The PDK used here is ASAP7 with modified .lib files: the timing, capacitance and power values were changed, while the .lef, .gds and wire RC files are unchanged. All results below are for the modified .lib, and differ from what the original PDK gives.

$ cat src/rtl/booth_mult_arbiter_pkg.sv
// booth_mult_arbiter_pkg: shared FSM encodings and default sizes for the booth multiplier arbiter
package booth_mult_arbiter_pkg;
  typedef enum logic [1:0] {ST_IDLE = 2'd0, ST_RUN = 2'd1, ST_DONE = 2'd2} state_t;
  localparam int DEF_WIDTH = 4;
  localparam int DEF_NREQ = 4;
endpackage

$ cat src/rtl/booth_step_core.sv
// booth_step_core: radix-2 booth datapath; ports clk, rst, load (latch mc/mp), step_en (one booth step), last_step (counter at final step), prod (low 2*WIDTH bits of {A,Q})
module booth_step_core
  import booth_mult_arbiter_pkg::*;
#(
  parameter int WIDTH = DEF_WIDTH
) (
  input  logic               clk,
  input  logic               rst,
  input  logic               load,
  input  logic [WIDTH-1:0]   mc,
  input  logic [WIDTH-1:0]   mp,
  input  logic               step_en,
  output logic               last_step,
  output logic [2*WIDTH-1:0] prod
);
  localparam int CW = $clog2(WIDTH) + 1;
  logic [WIDTH:0]   a, m, sum;
  logic [WIDTH-1:0] q;
  logic             q_1;
  logic [CW-1:0]    cnt;
  always_comb sum = ({q[0], q_1} == 2'b01) ? a + m : ({q[0], q_1} == 2'b10) ? a - m : a;
  always_ff @(posedge clk) begin
    if (rst) begin
      a   <= '0;
      m   <= '0;
      q   <= '0;
      q_1 <= 1'b0;
      cnt <= '0;
    end else if (load) begin
      a   <= '0;
      m   <= {mc[WIDTH-1], mc};
      q   <= mp;
      q_1 <= 1'b0;
      cnt <= '0;
    end else if (step_en) begin
      a   <= {sum[WIDTH], sum[WIDTH:1]};
      q   <= {sum[0], q[WIDTH-1:1]};
      q_1 <= q[0];
      cnt <= cnt + 1'b1;
    end
  end
  assign last_step = cnt == CW'(WIDTH - 1);
  assign prod = {a[WIDTH-1:0], q};
endmodule

$ cat src/rtl/booth_mult_arbiter.sv
// booth_mult_arbiter: round-robin sharing of one booth multiplier; ports req_valid/req_ready/req_mc/req_mp (per requester), rsp_valid/rsp_ready/rsp_id/rsp_prod (tagged product), busy
module booth_mult_arbiter
  import booth_mult_arbiter_pkg::*;
#(
  parameter int NREQ  = DEF_NREQ,
  parameter int WIDTH = DEF_WIDTH,
  parameter int ID_W  = 2
) (
  input  logic                  clk,
  input  logic                  rst,
  input  logic [NREQ-1:0]       req_valid,
  output logic [NREQ-1:0]       req_ready,
  input  logic [NREQ*WIDTH-1:0] req_mc,
  input  logic [NREQ*WIDTH-1:0] req_mp,
  output logic                  rsp_valid,
  input  logic                  rsp_ready,
  output logic [ID_W-1:0]       rsp_id,
  output logic [2*WIDTH-1:0]    rsp_prod,
  output logic                  busy
);
  state_t            state, nxt;
  logic [ID_W-1:0]   rr_ptr, win, id_q;
  logic              hs, last_step;
  logic [2*WIDTH-1:0] prod;
  // descending scan so the requester nearest rr_ptr is written last and wins
  always_comb begin
    win = '0;
    for (int k = NREQ - 1; k >= 0; k--)
      if (req_valid[(int'(rr_ptr) + k) % NREQ]) win = ID_W'((int'(rr_ptr) + k) % NREQ);
  end
  assign hs = state == ST_IDLE && |req_valid;
  assign req_ready = hs ? NREQ'(1) << win : '0;
  always_comb begin
    nxt = state;
    nxt = state == ST_IDLE ? (hs ? ST_RUN : ST_IDLE) :
          state == ST_RUN  ? (last_step ? ST_DONE : ST_RUN) :
          state == ST_DONE ? (rsp_ready ? ST_IDLE : ST_DONE) : ST_IDLE;
  end
  always_ff @(posedge clk) begin
    if (rst) begin
      state  <= ST_IDLE;
      rr_ptr <= '0;
      id_q   <= '0;
    end else begin
      state <= nxt;
      if (hs) begin
        rr_ptr <= win == ID_W'(NREQ - 1) ? '0 : win + 1'b1;
        id_q   <= win;
      end
    end
  end
  booth_step_core #(.WIDTH(WIDTH)) u_core (
    .clk      (clk),
    .rst      (rst),
    .load     (hs),
    .mc       (req_mc[win*WIDTH +: WIDTH]),
    .mp       (req_mp[win*WIDTH +: WIDTH]),
    .step_en  (state == ST_RUN),
    .last_step(last_step),
    .prod     (prod)
  );
  assign rsp_valid = state == ST_DONE;
  assign busy = state != ST_IDLE;
  assign rsp_id = id_q;
  assign rsp_prod = rsp_valid ? prod : '0;
endmodule
$ cat config.mk
export PLATFORM = asap7
export DESIGN_NAME = booth_mult_arbiter
export DESIGN_NICKNAME = d
export VERILOG_FILES = /design/src/rtl/booth_mult_arbiter_pkg.sv /design/src/rtl/booth_step_core.sv /design/src/rtl/booth_mult_arbiter.sv
export SDC_FILE = /design/constraint.sdc
export NUM_CORES = 1
export LEC_CHECK = 0
export ABC_AREA = 1
export BC_NLDM_LIB_FILES = /design/modified/asap7sc7p5t_AO_RVT_FF_nldm_211120.lib /design/modified/asap7sc7p5t_INVBUF_RVT_FF_nldm_220122.lib /design/modified/asap7sc7p5t_OA_RVT_FF_nldm_211120.lib /design/modified/asap7sc7p5t_SIMPLE_RVT_FF_nldm_211120.lib /design/modified/asap7sc7p5t_SEQ_RVT_FF_nldm_220123.lib
export BUFFER_PORTS_ARGS = -buffer_cell BUFx2_ASAP7_75t_R
export CAP_MARGIN = 40
export CORE_AREA = 1 1 8.8 9
export CORNER = BC
export CTS_BUF_LIST = BUFx2_ASAP7_75t_R BUFx4_ASAP7_75t_R BUFx8_ASAP7_75t_R
export CTS_CLUSTER_SIZE = 24
export DETAILED_ROUTE_END_ITERATION = 8
export DIE_AREA = 0 0 9.8 10
export PLACE_DENSITY = 0.89
export SKIP_LAST_GASP = 1
export SYNTH_ARGS = -nofsm -noshare
export SYNTH_HDL_FRONTEND = slang
export SYNTH_SLANG_ARGS = --single-unit
$ cat constraint.sdc
# times in ps, capacitances in fF
create_clock -name clk -period 390 [get_ports clk]
set_input_delay 39 -clock clk [delete_from_list [all_inputs] [get_ports clk]]
set_output_delay 39 -clock clk [all_outputs]
set_load 2 [all_outputs]
$ cat asap7_excerpts/config.mk
# From asap7/config.mk (excerpt)
# The design's config.mk overrides what is set with ?=.
export DONT_USE_CELLS          = *x1p*_ASAP7* *xp*_ASAP7*
export DONT_USE_CELLS          += SDF* ICG*
export IO_PLACER_H             ?= M4
export IO_PLACER_V             ?= M5
export PLACE_DENSITY ?= 0.60
export MIN_ROUTING_LAYER       ?= M2
export MIN_CLK_ROUTING_LAYER   ?= M4
export MAX_ROUTING_LAYER       ?= M7
$ cat asap7_excerpts/tech.lef
# From asap7/lef/asap7_tech_1x_201209.lef (excerpt)
LAYER M1
  TYPE ROUTING ;
  DIRECTION VERTICAL ;
  PITCH 0.036 ;
  WIDTH 0.018 ;
END M1
LAYER M2
  TYPE ROUTING ;
  DIRECTION HORIZONTAL ;
  WIDTH 0.018 ;
  PITCH 0.045 0.036 ;
END M2
LAYER M3
  TYPE ROUTING ;
  DIRECTION VERTICAL ;
  PITCH 0.036 ;
  WIDTH 0.018 ;
END M3
LAYER M4
  TYPE ROUTING ;
  DIRECTION HORIZONTAL ;
  PITCH 0.048 ;
  WIDTH 0.024 ;
END M4
LAYER M5
  TYPE ROUTING ;
  DIRECTION VERTICAL ;
  PITCH 0.048 ;
  WIDTH 0.024 ;
END M5
LAYER M6
  TYPE ROUTING ;
  DIRECTION HORIZONTAL ;
  PITCH 0.064 ;
  WIDTH 0.032 ;
END M6
LAYER M7
  TYPE ROUTING ;
  DIRECTION VERTICAL ;
  PITCH 0.064 ;
  WIDTH 0.032 ;
  TYPE ROUTING ;
  DIRECTION VERTICAL ;
END M7
# From asap7/lef/asap7sc7p5t_28_R_1x_220121a.lef (excerpt)
SITE asap7sc7p5t
  CLASS CORE ;
  SIZE 0.054 BY 0.270 ;
END asap7sc7p5t
$ cat asap7_excerpts/setRC.tcl
# From asap7/setRC.tcl (excerpt)
# kohm/um and fF/um, for estimates until the routed wires are extracted.
set_layer_rc -layer M2 -resistance 4.62311E-02 -capacitance 1.84542E-01
set_layer_rc -layer M3 -resistance 3.63251E-02 -capacitance 1.53955E-01
set_layer_rc -layer M4 -resistance 2.03083E-02 -capacitance 1.89434E-01
set_layer_rc -layer M5 -resistance 1.93005E-02 -capacitance 1.71593E-01
set_layer_rc -layer M6 -resistance 1.18619E-02 -capacitance 1.76146E-01
set_layer_rc -layer M7 -resistance 1.25311E-02 -capacitance 1.47030E-01
set_wire_rc -signal -resistance 3.23151E-02 -capacitance 1.73323E-01
set_wire_rc -clock -resistance 5.13971E-02 -capacitance 1.44549E-01
$ cat asap7_excerpts/modified/cells.lib
/* modified .lib (not the original values) */
/* An excerpt, not the whole library; the values are the modified ones that the flow read. It holds,
   for a selection of cell families, the type with the most total area after synthesis (run 1). Some
   cells of the worst setup path after synthesis (run 1) are included. Some of that path's arcs have
   their delay table, with only the index points near the path's slews and loads. Of an arc's
   conditions, only those that set its delay on the path are kept. Further tables are examples, with
   their first few index points only. All files have the units and conditions of the first. Other
   cells, attributes and tables are omitted. */
/* /design/modified/asap7sc7p5t_AO_RVT_FF_nldm_211120.lib (modified) */
library (asap7sc7p5t_AO_RVT_FF_nldm_211120) {
  delay_model : table_lookup;
  capacitive_load_unit (1,ff);
  leakage_power_unit : "1pW";
  time_unit : "1ps";
  voltage_unit : "1V";
  nom_voltage : 0.77;
  lu_table_template (delay_template_7x7_x1) {
    variable_1 : input_net_transition;
    variable_2 : total_output_net_capacitance;
  }
  power_lut_template (power_template_7x7_x1) {
    variable_1 : input_transition_time;
    variable_2 : total_output_net_capacitance;
  }
  cell (AO221x1_ASAP7_75t_R) {
    area : 0.1458;
    pin (Y) {
      direction : output;
      function : "(A1 * A2) + (B1 * B2) + (C)";
      timing () {
        related_pin : "C";
        timing_sense : positive_unate;
        timing_type : combinational;
        when : "(A1 * !A2 * B1 * !B2)";
        cell_fall (delay_template_7x7_x1) {
          index_1 ("5, 10, 20");
          index_2 ("0.72, 1.44");
          values ( \
            "33.9852, 38.1416", \
            "35.807, 39.9785", \
            "39.4731, 43.6328" \
          );
        }
      }
    }
    pin (A1) {
      direction : input;
      capacitance : 0.550618;
      rise_capacitance : 0.542724;
      fall_capacitance : 0.550618;
    }
    pin (A2) {
      direction : input;
      capacitance : 0.514723;
      rise_capacitance : 0.511736;
      fall_capacitance : 0.514723;
    }
    pin (B1) {
      direction : input;
      capacitance : 0.598957;
      rise_capacitance : 0.598942;
      fall_capacitance : 0.598957;
    }
    pin (B2) {
      direction : input;
      capacitance : 0.564465;
      rise_capacitance : 0.564465;
      fall_capacitance : 0.559137;
    }
    pin (C) {
      direction : input;
      capacitance : 0.561133;
      rise_capacitance : 0.553022;
      fall_capacitance : 0.561133;
    }
  }
  cell (AOI21x1_ASAP7_75t_R) {
    area : 0.11664;
    leakage_power () {
      value : 37.1646;
    }
    pin (Y) {
      direction : output;
      function : "(!A1 * !B) + (!A2 * !B)";
      internal_power () {
        related_pin : "B";
        when : "(!A1 * !A2)";
        rise_power (power_template_7x7_x1) {
          index_1 ("5, 10, 20");
          index_2 ("0.36, 0.72, 1.44");
          values ( \
            "0.214368, 0.217524, 0.220804", \
            "0.21076, 0.212511, 0.2156", \
            "0.213562, 0.214188, 0.215312" \
          );
        }
      }
    }
    pin (A1) {
      direction : input;
      capacitance : 1.30178;
      rise_capacitance : 1.28444;
      fall_capacitance : 1.30178;
    }
    pin (A2) {
      direction : input;
      capacitance : 1.14426;
      rise_capacitance : 1.14328;
      fall_capacitance : 1.14426;
    }
    pin (B) {
      direction : input;
      capacitance : 1.3037;
      rise_capacitance : 1.3037;
      fall_capacitance : 1.30109;
    }
  }
}
/* /design/modified/asap7sc7p5t_INVBUF_RVT_FF_nldm_220122.lib (modified) */
library (asap7sc7p5t_INVBUF_RVT_FF_nldm_211120) {
  lu_table_template (delay_template_7x7_x1) {
    variable_1 : input_net_transition;
    variable_2 : total_output_net_capacitance;
  }
  cell (BUFx2_ASAP7_75t_R) {
    area : 0.0729;
    leakage_power () {
      value : 69.5829;
    }
    pin (Y) {
      direction : output;
      function : "A";
      timing () {
        related_pin : "A";
        timing_sense : positive_unate;
        timing_type : combinational;
        cell_rise (delay_template_7x7_x1) {
          index_1 ("5, 10, 20");
          index_2 ("1.44, 2.88, 5.76");
          values ( \
            "13.0897, 15.4487, 19.6318", \
            "14.6625, 17.0155, 21.2012", \
            "17.4499, 19.7882, 23.9633" \
          );
        }
      }
    }
    pin (A) {
      direction : input;
      capacitance : 0.542419;
      rise_capacitance : 0.542419;
      fall_capacitance : 0.542104;
    }
  }
  cell (INVx1_ASAP7_75t_R) {
    area : 0.04374;
    leakage_power () {
      value : 16.3081;
    }
    pin (Y) {
      direction : output;
      function : "!A";
      timing () {
        related_pin : "A";
        timing_sense : negative_unate;
        timing_type : combinational;
        cell_fall (delay_template_7x7_x1) {
          index_1 ("40, 80");
          index_2 ("0.72, 1.44, 2.88, 5.76");
          values ( \
            "13.372, 18.6139, 26.7328, 38.9674", \
            "16.5967, 23.6307, 34.35, 50.9465" \
          );
        }
      }
    }
    pin (A) {
      direction : input;
      capacitance : 0.512787;
      rise_capacitance : 0.512759;
      fall_capacitance : 0.512787;
    }
  }
}
/* /design/modified/asap7sc7p5t_OA_RVT_FF_nldm_211120.lib (modified) */
library (asap7sc7p5t_OA_RVT_FF_nldm_211120) {
  lu_table_template (delay_template_7x7_x1) {
    variable_1 : input_net_transition;
    variable_2 : total_output_net_capacitance;
  }
  cell (OA211x2_ASAP7_75t_R) {
    area : 0.11664;
    pin (Y) {
      direction : output;
      function : "(A1 * B * C) + (A2 * B * C)";
      timing () {
        related_pin : "B";
        timing_sense : positive_unate;
        timing_type : combinational;
        when : "(A1 * A2 * C)";
        cell_fall (delay_template_7x7_x1) {
          index_1 ("10, 20");
          index_2 ("1.44, 2.88, 5.76");
          values ( \
            "48.8781, 54.0542, 62.3047", \
            "54.508, 59.6914, 67.9451" \
          );
        }
      }
    }
    pin (A1) {
      direction : input;
      capacitance : 0.497873;
      rise_capacitance : 0.493708;
      fall_capacitance : 0.497873;
    }
    pin (A2) {
      direction : input;
      capacitance : 0.524785;
      rise_capacitance : 0.524462;
      fall_capacitance : 0.524785;
    }
    pin (B) {
      direction : input;
      capacitance : 0.402056;
      rise_capacitance : 0.402056;
      fall_capacitance : 0.395868;
    }
    pin (C) {
      direction : input;
      capacitance : 0.41148;
      rise_capacitance : 0.41148;
      fall_capacitance : 0.404011;
    }
  }
  cell (OAI21x1_ASAP7_75t_R) {
    area : 0.11664;
    leakage_power () {
      value : 61.355;
    }
    pin (Y) {
      direction : output;
      function : "(!A1 * !A2) + (!B)";
    }
    pin (A1) {
      direction : input;
      capacitance : 1.14007;
      rise_capacitance : 1.14007;
      fall_capacitance : 1.12693;
    }
    pin (A2) {
      direction : input;
      capacitance : 0.992606;
      rise_capacitance : 0.991401;
      fall_capacitance : 0.992606;
    }
    pin (B) {
      direction : input;
      capacitance : 1.26858;
      rise_capacitance : 1.26801;
      fall_capacitance : 1.26858;
    }
  }
}
/* /design/modified/asap7sc7p5t_SIMPLE_RVT_FF_nldm_211120.lib (modified) */
library (asap7sc7p5t_SIMPLE_RVT_FF_nldm_250407) {
  lu_table_template (delay_template_7x7) {
    variable_1 : input_net_transition;
    variable_2 : total_output_net_capacitance;
  }
  power_lut_template (power_template_7x7) {
    variable_1 : input_transition_time;
    variable_2 : total_output_net_capacitance;
  }
  cell (AND3x1_ASAP7_75t_R) {
    area : 0.08748;
    cell_leakage_power : 30.9515;
    leakage_power () {
      value : 30.9515;
    }
    pin (Y) {
      direction : output;
      function : "(A * B * C)";
      timing () {
        related_pin : "A";
        timing_sense : positive_unate;
        timing_type : combinational;
        cell_rise (delay_template_7x7) {
          index_1 ("5, 10");
          index_2 ("0.72, 1.44, 2.88");
          values ( \
            "21.6464, 25.1645, 31.1719", \
            "23.3721, 26.8707, 32.8687" \
          );
        }
      }
    }
    pin (A) {
      direction : input;
      capacitance : 0.54879;
      rise_capacitance : 0.548034;
      fall_capacitance : 0.54879;
    }
    pin (B) {
      direction : input;
      capacitance : 0.514455;
      rise_capacitance : 0.514455;
      fall_capacitance : 0.505072;
    }
    pin (C) {
      direction : input;
      capacitance : 0.54215;
      rise_capacitance : 0.54215;
      fall_capacitance : 0.532122;
    }
  }
  cell (FAx1_ASAP7_75t_R) {
    area : 0.20412;
    cell_leakage_power : 113.435;
    leakage_power () {
      value : 113.435;
    }
    pin (CON) {
      direction : output;
      function : "(!A * !B) + (!A * !CI) + (!B * !CI)";
    }
    pin (SN) {
      direction : output;
      function : "(A * B * !CI) + (A * !B * CI) + (!A * B * CI) + (!A * !B * !CI)";
      timing () {
        related_pin : "CON";
        timing_sense : negative_unate;
        timing_type : combinational_rise;
        when : "(!A * !B * CI)";
        cell_rise (delay_template_7x7) {
          index_1 ("20, 40, 80, 160");
          index_2 ("0.72, 1.44, 2.88");
          values ( \
            "20.8995, 26.3245, 35.5897", \
            "27.1419, 34.3177, 45.9808", \
            "35.587, 45.0454, 60.7226", \
            "47.4017, 59.7899, 80.5641" \
          );
        }
      }
    }
    pin (A) {
      direction : input;
      capacitance : 2.26804;
      rise_capacitance : 2.26804;
      fall_capacitance : 2.26595;
    }
    pin (B) {
      direction : input;
      capacitance : 2.4886;
      rise_capacitance : 2.48497;
      fall_capacitance : 2.4886;
    }
    pin (CI) {
      direction : input;
      capacitance : 1.83293;
      rise_capacitance : 1.83043;
      fall_capacitance : 1.83293;
    }
  }
  cell (NAND2x1_ASAP7_75t_R) {
    area : 0.08748;
    cell_leakage_power : 52.5764;
    leakage_power () {
      value : 52.5764;
    }
    pin (Y) {
      direction : output;
      function : "(!A) + (!B)";
      timing () {
        related_pin : "B";
        timing_sense : negative_unate;
        timing_type : combinational;
        cell_fall (delay_template_7x7) {
          index_1 ("10, 20, 40, 80");
          index_2 ("1.44, 2.88, 5.76");
          values ( \
            "12.875, 17.7062, 27.0638", \
            "15.9339, 22.1181, 31.9605", \
            "19.6446, 27.8248, 40.5898", \
            "23.5347, 34.5064, 51.5814" \
          );
        }
      }
      internal_power () {
        related_pin : "B";
        rise_power (power_template_7x7) {
          index_1 ("5, 10");
          index_2 ("0.72, 1.44, 2.88");
          values ( \
            "0.196834, 0.215203, 0.232011", \
            "0.179524, 0.195461, 0.213999" \
          );
        }
      }
    }
    pin (A) {
      direction : input;
      capacitance : 0.884764;
      rise_capacitance : 0.884764;
      fall_capacitance : 0.857154;
    }
    pin (B) {
      direction : input;
      capacitance : 0.886051;
      rise_capacitance : 0.884731;
      fall_capacitance : 0.886051;
    }
  }
  cell (NOR2x1_ASAP7_75t_R) {
    area : 0.08748;
    cell_leakage_power : 30.7348;
    leakage_power () {
      value : 30.7348;
    }
    pin (Y) {
      direction : output;
      function : "(!A * !B)";
      timing () {
        related_pin : "A";
        timing_sense : negative_unate;
        timing_type : combinational;
        cell_rise (delay_template_7x7) {
          index_1 ("5, 10, 20");
          index_2 ("0.72, 1.44");
          values ( \
            "12.6306, 16.1471", \
            "14.8993, 18.5281", \
            "17.8221, 22.1486" \
          );
        }
      }
    }
    pin (A) {
      direction : input;
      capacitance : 1.00228;
      rise_capacitance : 0.96853;
      fall_capacitance : 1.00228;
    }
    pin (B) {
      direction : input;
      capacitance : 1.01585;
      rise_capacitance : 1.01585;
      fall_capacitance : 1.01405;
    }
  }
  cell (OR2x2_ASAP7_75t_R) {
    area : 0.08748;
    cell_leakage_power : 58.7395;
    leakage_power () {
      value : 58.7395;
    }
    pin (Y) {
      direction : output;
      function : "(A) + (B)";
      timing () {
        related_pin : "A";
        timing_sense : positive_unate;
        timing_type : combinational;
        cell_rise (delay_template_7x7) {
          index_1 ("5, 10, 20");
          index_2 ("1.44, 2.88, 5.76");
          values ( \
            "21.7112, 25.2913, 31.6025", \
            "24.0835, 27.6543, 33.9772", \
            "28.5546, 32.1252, 38.4314" \
          );
        }
      }
    }
    pin (A) {
      direction : input;
      capacitance : 0.516707;
      rise_capacitance : 0.50536;
      fall_capacitance : 0.516707;
    }
    pin (B) {
      direction : input;
      capacitance : 0.514838;
      rise_capacitance : 0.514838;
      fall_capacitance : 0.514324;
    }
  }
  cell (XNOR2x2_ASAP7_75t_R) {
    area : 0.16038;
    cell_leakage_power : 74.0952;
    leakage_power () {
      value : 74.0952;
    }
    pin (Y) {
      direction : output;
      function : "(A * B) + (!A * !B)";
      timing () {
        related_pin : "A";
        timing_sense : non_unate;
        timing_type : combinational;
        cell_rise (delay_template_7x7) {
          index_1 ("5, 10, 20");
          index_2 ("1.44, 2.88");
          values ( \
            "21.5647, 23.9228", \
            "22.7663, 25.13", \
            "24.8694, 27.2301" \
          );
        }
      }
    }
    pin (A) {
      direction : input;
      capacitance : 1.21211;
      rise_capacitance : 1.20493;
      fall_capacitance : 1.21211;
    }
    pin (B) {
      direction : input;
      capacitance : 1.13606;
      rise_capacitance : 1.13606;
      fall_capacitance : 1.0284;
    }
  }
}
/* /design/modified/asap7sc7p5t_SEQ_RVT_FF_nldm_220123.lib (modified) */
library (asap7sc7p5t_SEQ_RVT_FF_nldm_220123) {
  lu_table_template (delay_template_7x7) {
    variable_1 : input_net_transition;
    variable_2 : total_output_net_capacitance;
  }
  power_lut_template (passive_power_template_7x1) {
    variable_1 : input_transition_time;
  }
  cell (DFFHQNx1_ASAP7_75t_R) {
    area : 0.2916;
    leakage_power () {
      value : 67.8141;
    }
    pin (QN) {
      direction : output;
      function : "IQN";
      timing () {
        related_pin : "CLK";
        timing_sense : non_unate;
        timing_type : rising_edge;
        cell_fall (delay_template_7x7) {
          index_1 ("5, 10");
          index_2 ("1.44, 2.88, 5.76");
          values ( \
            "61.1992, 71.077, 86.2276", \
            "63.8122, 73.6924, 88.8413" \
          );
        }
      }
    }
    pin (CLK) {
      direction : input;
      capacitance : 0.490689;
      rise_capacitance : 0.486402;
      fall_capacitance : 0.490689;
      internal_power () {
        when : "(!D * !QN)";
        fall_power (passive_power_template_7x1) {
          index_1 ("5, 10");
          values ( \
            "0.547454, 0.543034" \
          );
        }
      }
    }
    pin (D) {
      direction : input;
      capacitance : 0.584069;
      rise_capacitance : 0.584069;
      fall_capacitance : 0.582101;
    }
    ff (IQN,IQNN) {
      clocked_on : "CLK";
      next_state : "!D";
    }
  }
}
The following results are with the modified .lib, not the original.
---- The excerpt's cells in the synthesized netlist (run 1) ----
cells by type
  library cell      number  area (um^2)
  DFFHQNx1          22      6.415
  AOI21x1           34      3.966
  NAND2x1           44      3.849
  AND3x1            20      1.750
  INVx1             40      1.750
  FAx1              6       1.225
  NOR2x1            13      1.137
  AO221x1           4       0.583
  OAI21x1           5       0.583
  BUFx2             7       0.510
  OA211x2           4       0.467
  OR2x2             4       0.350
  XNOR2x2           2       0.321
  other types (20)  59      6.692
  all cells         264     29.597

---- Cell delays on the worst setup path before layout (run 1) ----
No wires, ideal clock.
launch
  path kind ............................... register to register
  launch clock arrival .................... 0.0 ps
arc by arc
  library cell  pins       edge in and out  input transition (ps)  load (fF)  cell delay (ps)
  DFFHQNx1      CLK -> QN  rise -> fall     0.0                    1.71       60.4
  INVx1         A -> Y     fall -> rise     32.0                   2.94       27.9
  NAND2x1       B -> Y     rise -> fall     35.4                   2.49       24.4
  FAx1          B -> CON   fall -> rise     32.3                   0.51       34.6
  INVx1         A -> Y     rise -> fall     51.3                   1.83       22.5
  FAx1          CI -> CON  fall -> rise     28.4                   1.83       43.1
  FAx1          CI -> CON  rise -> fall     77.1                   1.31       46.0
  FAx1          CON -> SN  fall -> rise     60.6                   0.51       29.1
  INVx1         A -> Y     rise -> fall     52.4                   0.67       13.9
  AO21x1        A2 -> Y    fall -> fall     18.7                   0.56       27.0
  AO221x1       C -> Y     fall -> fall     12.5                   0.40       34.9
  OA211x2       B -> Y     fall -> fall     13.6                   0.58       47.8
end of the path
  arrival ................................. 411.7 ps
  data required time ...................... 368.9 ps
  setup slack ............................. -42.8 ps

The following results are with the modified .lib, not the original.
==> impl_metrics.yaml, run 1 <==
run_status:
  status: "finished with violations"
  violations: "negative setup slack"
yosys:
  syn_avg_cell_area_um2: 0.112
  synth-seq-cells: 22
  synth-xor-area-share_pct: 1.63
  synthSimpleGateAreaFrac_pct: 34.7
  syn_nets: 309
  synthAdderAreaFrac_pct: 4.14
  async_flop_share_pct: 0
  ys_top_cells_by_area: "DFFHQNx1 22%, AOI21x1 13%, NAND2x1 13%"
  yosys.area.top_type: "DFFHQNx1"
  yosys-top-cells-count: "44 x NAND2x1, 40 x INVx1, 34 x AOI21x1"
  yosysMostFrequentCell: "NAND2x1"
  synth_compound_area_share_pct: 27.2
  synth_comb_area_leader: "simple AND/OR/NAND/NOR gates"
  mappedNetlistArea_um2: 29.6
  yosysTopAreaCellShare_pct: 21.7
  yosysUniqueCellTypes: 33
  synthCells: 264
  yosys_warnings: 1
  synth_flop_cell: "DFFHQNx1"
  seq_area_frac_synth_pct: 21.7
drt:
  drt-pass1-iter-count: 4
  wl_um: 611
  drt-initial-drc-count: 37
  post-route-drc-count: 0
  ant_nets: 0
  wl_per_cell_um: 1.49
  vias: 2406
  avgViaCountPerCell: 5.88
setup_path:
  startpoint_type: "flop"
  cp_cell_sequence: "INVx2 -> NAND2x2 -> FAx1 -> INVx1 -> FAx1 -> FAx1 -> INVx1 -> AO21x1 -> AO221x1 -> OA211x2"
  cpPeakStageDelay_ps: 73
  required_ps: 426
  crit_top_cell: "FAx1"
  crit_fanout: 2
  endpoint_kind: "flop"
  cp_data_arrival_time_ps: 437
  cpMaxStageDelayCell: "DFFHQNx1"
  rrSetupSlack_ps: -11
  crit_type: "reg -> reg"
placement:
  portBuffers: 54
  dpl_cell_area_um2: 35.6
  place.gp.congestion: 0.614
  dp_hpwl_um: 476
pwr:
  leakage_nw: 16.0
  switching_share_pct: 51.1
  switching_power_w: 0.000346
  p_int_w: 0.000332
  power.density_nw_per_um2: 17400
  power_w: 0.000678
  peakVddDrop_uv: 3940
  clkPwrFrac_pct: 5.3
  combPwrFrac_pct: 79.8
  sequentialPowerShare_pct: 15.0
clock_tree:
  clk_latency_ps: 35
  cts_tree: "built"
  clk_root_buffer_cell: "BUFx2"
  path_clk_slew_ps: 28
  cts_made_buffers: 3
  cts_hold_buffers: 0
  htree_levels: 1
  clkSinkCount: 22
  cts_max_path_buffers: 2
finish:
  finalNetCount: 397
  antenna-diode-count: 0
  final_cell_area_um2: 39.0
  final_layout_size_suffix_gt1_share_pct: 41.6
  area_delta_synth_final_pct: 31.9
grt:
  grt_overflow_total: 0
  grt_pass1_wl_um: 976
  grtUsageTotal_pct: 7.48
  grt_max_degree: 18
  first_global_vias: 2273
timing:
  worst_pin_slew_ps: 121
  drv_slew: 0
  setup_ws_ps: -10.9
  max_clock_freq_ghz: 2.49
  maxSlewHeadroom_pct: 62.1
  finalSetupViolations: 2
  post-route-period-util_pct: 103
  finalClockSkew_ps: 2.75
  hold_viol: 0
  rsz0062_at_grt: "yes"
  period_minus_slack_ps: 401
die:
  core_um2: 60.5
  row_count: 29
  start_util_pct: 49.0
  die_w_um: 9.80
  die_area_um2: 98.0
  fp.dieH_um: 10
  ios: 55
min_path:
  hold_class: "in -> reg"
run:
  maxCapViolations: 0
critical path: cells and delay by family, from the launching register on:
family,cells,cell delay [ps]
fa+ha+maj,3,145
compound gates,3,113
flops,1,73
buf+inv,3,56
simple gates,1,15
registers in the layout, summed over array words and instances (netlist names):
name        flops
u_core.m        4
u_core.q        4
u_core.cnt      3
u_core.a        4
rsp_id          2
u_core.q_1      1
rr_ptr          2
state           2
path summary, 6_finish.rpt:
kind	endpoint	from	cells past startpoint
min	rr_ptr[1]	rst	2
max	u_core.a[2]	u_core.a[0]	10
min reg2reg	u_core.cnt[1]	u_core.cnt[1]	2
max reg2reg	u_core.a[2]	u_core.a[0]	10
layout make-up:
type | count | area, um2
well taps | 58 | 1.69
clock buffers | 3 | 0.219
multi-input cells | 186 | 20.4
clock inverters | 1 | 0.0583
repair buffers | 94 | 7.84
inverters | 45 | 2.38
flip-flops and latches | 22 | 6.42
fillers | 308 | 21.4
metrics by stage:
stage | hold WS [ps] | util (%) | instances | setup WS [ps] | setup TNS (ps)
floorplan | 52.5 | - | 264 | -26.5 | -26.5
global placement | 62.6 | 58.9 | 379 | -18.4 | -18.4
detailed placement | 62.9 | 58.9 | 379 | -23.9 | -23.9
CTS | 19.3 | 61.2 | 393 | -10.5 | -10.5
global route | 20.8 | 64.6 | 409 | -26.6 | -58.2
finish | 20.6 | 64.6 | 409 | -10.9 | -12.0
routing by layer:
metal | global-route usage [%] | vias up | wire [um]
M7 | 0 | - | 0
M4 | 1.81 | 30 | 46
M1 | - | 1011 | -
M6 | 0 | 0 | 0
M5 | 2.41 | 0 | 29
M2 | 16.6 | 1221 | 232
M3 | 15.3 | 144 | 302
power groups by stage:
stage / Clock [W] / Sequential (W) / Combinational, W
2_1_floorplan: 0 / 0.000106 / 0.000352
3_3_place_gp: 0 / 0.000104 / 0.000406
3_5_place_dp: 0 / 0.000104 / 0.000413
4_1_cts: 0.0000354 / 0.000101 / 0.000456
5_1_grt: 0.0000379 / 0.000102 / 0.000564
6_report: 0.0000358 / 0.000101 / 0.000540
kinds of logic (layout without fill, tap and decap cells):
kind of cell | Yosys count | in the layout
simple gates | 105 | 105
compound gates | 72 | 72
buf+inv | 56 | 143
flops | 22 | 22
fa+ha+maj | 6 | 6
xor+xnor | 3 | 3
layout by cell type, fill, tap and decap left out, types with 3 or more instances in the layout:
cell type,count
NAND2x2,14
OAI21x1,5
NAND2x1,41
INVx2,6
AO21x1,18
FAx1,6
OR2x2,4
AND2x2,5
DFFHQNx1,22
INVx1,37
NOR2x2,3
BUFx2,57
BUFx6f,4
AOI21x1,34
NOR2x1,12
OA211x2,4
AO221x1,4
AND3x1,19
OA21x2,3
BUFx3,35
timing repair:
item / 4_1_cts / 5_1_grt
gates cloned: 1 / 1
resized for setup: 6 / 11
setup endpoints to repair: 5 / 12
setup buffers: 9 / 16
pin swaps: 5 / 11
Note: power is estimated with default switching activity, not from simulation.
==> run 2, diff against run 1 <==
--- a/config.mk
+++ b/config.mk
@@ -9,12 +9,11 @@
 export BC_NLDM_LIB_FILES = /design/modified/asap7sc7p5t_AO_RVT_FF_nldm_211120.lib /design/modified/asap7sc7p5t_INVBUF_RVT_FF_nldm_220122.lib /design/modified/asap7sc7p5t_OA_RVT_FF_nldm_211120.lib /design/modified/asap7sc7p5t_SIMPLE_RVT_FF_nldm_211120.lib /design/modified/asap7sc7p5t_SEQ_RVT_FF_nldm_220123.lib
 export BUFFER_PORTS_ARGS = -buffer_cell BUFx2_ASAP7_75t_R
 export CAP_MARGIN = 40
-export CORE_AREA = 1 1 8.8 9
+export CORE_AREA = 1 1 7.6 10.4
 export CORNER = BC
 export CTS_BUF_LIST = BUFx2_ASAP7_75t_R BUFx4_ASAP7_75t_R BUFx8_ASAP7_75t_R
-export CTS_CLUSTER_SIZE = 24
 export DETAILED_ROUTE_END_ITERATION = 8
-export DIE_AREA = 0 0 9.8 10
+export DIE_AREA = 0 0 8.6 11.4
 export PLACE_DENSITY = 0.89
 export SKIP_LAST_GASP = 1
 export SYNTH_ARGS = -nofsm -noshare
The following results are with the modified .lib, not the original.
==> impl_metrics.yaml, run 2 (same netlist as run 1, synthesis figures left out) <==
run_status:
  status: "finished with violations"
  violations: "negative setup slack"
setup_path:
  cp_cell_sequence: "INVx2 -> NAND2x2 -> FAx1 -> INVx1 -> FAx1 -> FAx1 -> INVx1 -> AO21x1 -> AO221x1 -> OA211x2"
  cp_top_family: "adder cells"
  cpPeakStageDelay_ps: 73
  crit_type: "reg -> reg"
  startpoint_type: "flop"
  crit_fanout: 2
  rrSetupSlack_ps: -13
  cp_data_arrival_time_ps: 438
  cpMaxStageDelayCell: "DFFHQNx1"
  critical_path_buf_inv_count: 3
  endpoint_kind: "flop"
  required_ps: 425
  crit_top_cell: "FAx1"
drt:
  top_layer_used: "M5"
  post-route-drc-count: 0
  m4_length_um: 48
  wl_m2_um: 214
  drt-pass1-iter-count: 2
  wl_per_cell_um: 1.54
  drt-initial-drc-count: 51
  dr_wl_m3_um: 369
  ant_nets: 0
  avgViaCountPerCell: 5.80
  wl_um: 660
  vias: 2487
die:
  ios: 55
  die_area_um2: 98.0
  row_count: 34
  fp.dieH_um: 11.4
  die_w_um: 8.60
  start_util_pct: 49.3
  core_um2: 60.0
timing:
  rsz0062_at_grt: "yes"
  setup_ws_ps: -12.9
  hold_viol: 0
  worst_pin_slew_ps: 80.9
  maxSlewHeadroom_pct: 74.7
  post-route-period-util_pct: 103
  period_minus_slack_ps: 403
  tns_ps: -23.0
  max_clock_freq_ghz: 2.48
  finalSetupViolations: 4
  finalClockSkew_ps: 3.01
  drv_slew: 0
  hold_ws_ps: 19.6
finish:
  final_cell_mix: "55 x BUFx2, 42 x BUFx3, 40 x NAND2x1"
  final_cell_area_um2: 40.6
  fillers: 303
  final_layout_size_suffix_gt1_share_pct: 43.8
  reg.largest.list: "u_core.a x4, u_core.m x4, u_core.q x4"
  final_common_cell: "BUFx2"
  antenna-diode-count: 0
  finalNetCount: 407
  area_delta_synth_final_pct: 37.3
pwr:
  leakage_nw: 17.2
  power.density_nw_per_um2: 17500
  peakVddDrop_uv: 3970
  power_w: 0.000712
min_path:
  hold_class: "in -> reg"
clock_tree:
  cts_max_path_buffers: 2
  clkSinkCount: 22
  cts_tree: "built"
  htree_levels: 1
  clk_latency_ps: 36
  path_clk_slew_ps: 29
  cts_hold_buffers: 0
  clk_root_buffer_cell: "BUFx2"
  cts_made_buffers: 3
placement:
  portBuffers: 54
  dpl_cell_area_um2: 36.2
  place.gp.congestion: 0.531
  dp_hpwl_um: 499
grt:
  grt_pass1_wl_um: 1040
  grt_overflow_total: 0
  grtUsageTotal_pct: 7.90
  grt_max_degree: 18
  first_global_vias: 2473
run:
  maxCapViolations: 0
[run 2: metal layers]
layer | up-vias | track usage, %
M4 | 26 | 1.72
M1 | 1032 | -
M2 | 1308 | 15.1
M3 | 121 | 18.3
M6 | 0 | 0
M7 | - | 0
M5 | 0 | 2.75
[run 2: layout make-up]
class                   count  area [um2]  area share (%)
clock buffers               3       0.219           0.538
multi-input cells         186        20.4            50.3
clock inverters             1      0.0875           0.215
repair buffers            104        9.11            22.4
inverters                  45        2.38            5.85
well taps                  68        1.98            4.88
flip-flops and latches     22        6.42            15.8
[run 2: through the flow]
step,setup slack (ps),utilization [%],std cells
final,-12.9,67.7,429
after global routing,-29.9,67.7,429
after CTS,-14.5,64.0,412
after detailed placement,-25.2,60.4,393
after global placement,-20.6,60.4,393
after floorplan,-26.5,-,264
[run 2: power by group]
group           total, W  leakage (nW)  switching [W]  internal (W)
combinational   0.000573          15.5       0.000315      0.000258
sequential      0.000101          1.61      0.0000118     0.0000889
clock          0.0000389         0.137      0.0000276     0.0000113
[run 2: path summary, 6_finish.rpt]
kind	startpoint	end	cells after the start
worst max-delay path	u_core.a[0]	u_core.a[2]	10
worst max register to register	u_core.a[0]	u_core.a[2]	10
worst min register to register	u_core.cnt[1]	u_core.cnt[1]	2
worst min-delay path	rst	rr_ptr[1]	2
[run 2: timing repair]
item	4_1_cts	5_1_grt
gates cloned	0	2
setup buffers	15	16
pin swaps	12	25
setup endpoints to repair	5	13
resized for setup	10	16
hold endpoints to repair	0	0
==> run 3, diff against run 2 <==
--- a/config.mk
+++ b/config.mk
@@ -12,9 +12,11 @@
 export CORE_AREA = 1 1 7.6 10.4
 export CORNER = BC
 export CTS_BUF_LIST = BUFx2_ASAP7_75t_R BUFx4_ASAP7_75t_R BUFx8_ASAP7_75t_R
+export CTS_CLUSTER_DIAMETER = 30
 export DETAILED_ROUTE_END_ITERATION = 8
 export DIE_AREA = 0 0 8.6 11.4
 export PLACE_DENSITY = 0.89
+export SKIP_CTS_REPAIR_TIMING = 1
 export SKIP_LAST_GASP = 1
 export SYNTH_ARGS = -nofsm -noshare
 export SYNTH_HDL_FRONTEND = slang
The following results are with the modified .lib, not the original.
==> impl_metrics.yaml, run 3 (same netlist as run 1, synthesis figures left out) <==
run_status:
  status: "finished with violations"
  violations: "negative setup slack"
setup_path:
  cpMaxStageDelayCell: "DFFHQNx1"
  crit_fanout: 2
  rrSetupSlack_ps: -12
  startpoint_type: "flop"
  crit_top_cell: "FAx1"
  cp_data_arrival_time_ps: 437
  cp_top_family: "adder cells"
  crit_type: "reg -> reg"
  required_ps: 426
  cp_cell_sequence: "INVx2 -> NAND2x2 -> FAx1 -> INVx1 -> FAx1 -> FAx1 -> INVx1 -> AO21x1 -> AO221x1 -> OA211x2"
  cpPeakStageDelay_ps: 73
  critical_path_buf_inv_count: 3
  endpoint_kind: "flop"
clock_tree:
  htree_levels: 1
  cts_tree: "built"
  cts_made_buffers: 3
  path_clk_slew_ps: 29
  cts_max_path_buffers: 2
  clk_latency_ps: 37
  clk_root_buffer_cell: "BUFx2"
  clkSinkCount: 22
drt:
  wl_m2_um: 212
  drt-pass1-iter-count: 3
  vias: 2493
  post-route-drc-count: 0
  wl_um: 660
  m4_length_um: 40
  ant_nets: 0
  dr_wl_m3_um: 380
  drt-initial-drc-count: 61
  wl_per_cell_um: 1.52
  avgViaCountPerCell: 5.76
finish:
  seq_area_um2: 6.42
  reg.largest.list: "u_core.a x4, u_core.m x4, u_core.q x4"
  antenna-diode-count: 0
  finalCoreUtilization_pct: 67.6
  finalNetCount: 411
  stdcell_count: 433
  final_common_cell: "BUFx2"
  multi_input_area_um2: 20.5
  final_layout_size_suffix_gt1_share_pct: 44.1
  final_cell_mix: "55 x BUFx2, 49 x BUFx3, 41 x NAND2x1"
  area_delta_synth_final_pct: 37.1
  fillers: 309
grt:
  grt_overflow_total: 0
  grt_max_degree: 18
  first_global_vias: 2412
  grtUsageTotal_pct: 7.49
  grt_pass1_wl_um: 990
timing:
  hold_ws_ps: 19.1
  rsz0062_at_grt: "yes"
  drv_slew: 0
  maxSlewHeadroom_pct: 74.6
  finalSetupViolations: 3
  setup_ws_ps: -11.9
  period_minus_slack_ps: 402
  hold_viol: 0
  max_clock_freq_ghz: 2.49
  post-route-period-util_pct: 103
  worst_pin_slew_ps: 81.4
  finalClockSkew_ps: 3.47
pwr:
  power.density_nw_per_um2: 17800
  peakVddDrop_uv: 3640
  leakage_nw: 17.0
  power_w: 0.000722
placement:
  dp.cells: 393
  dp_hpwl_um: 499
  place.gp.congestion: 0.531
  portBuffers: 54
min_path:
  hold_class: "in -> reg"
die:
  start_util_pct: 49.3
  row_count: 34
  ios: 55
  die_area_um2: 98.0
  die_w_um: 8.60
  core_um2: 60.0
  fp.dieH_um: 11.4
run:
  maxCapViolations: 0
run 3: area by class of cell:
type | count | area share, %
well taps | 68 | 4.89
clock buffers | 3 | 0.539
flip-flops and latches | 22 | 15.8
clock inverters | 1 | 0.216
multi-input cells | 186 | 50.5
inverters | 45 | 5.39
repair buffers | 108 | 22.6
run 3: metrics by stage:
stage,area [um2],worst slack (ps),TNS [ps]
after CTS,36.5,-31.5,-118
after global placement,36.2,-20.6,-20.6
after detailed placement,36.2,-25.2,-25.2
after global routing,40.6,-28.9,-103
after floorplan,29.7,-26.5,-26.5
final,40.6,-11.9,-18.7
run 3: final timing paths:
kind / depth (start not counted) / end / startpoint
setup / recovery: 10 / u_core.a[2] / u_core.a[0]
hold / removal: 2 / rr_ptr[1] / rst
setup reg to reg: 10 / u_core.a[2] / u_core.a[0]
hold reg to reg: 2 / u_core.cnt[1] / u_core.cnt[1]
run 3: power breakdown:
group          switching (W)  internal (W)   total, W
sequential         0.0000118     0.0000889   0.000101
combinational       0.000317      0.000265   0.000583
clock              0.0000279     0.0000113  0.0000392
total               0.000357      0.000365   0.000722
run 3: per-layer routing:
layer	up-vias	part of all wire, %	GRT usage [%]
M1	1039	-	-
M2	1309	32	14.1
M3	117	58	17.4
M4	28	6.1	1.72
M5	0	4.1	2.75
M6	0	0	0
M7	-	0	0
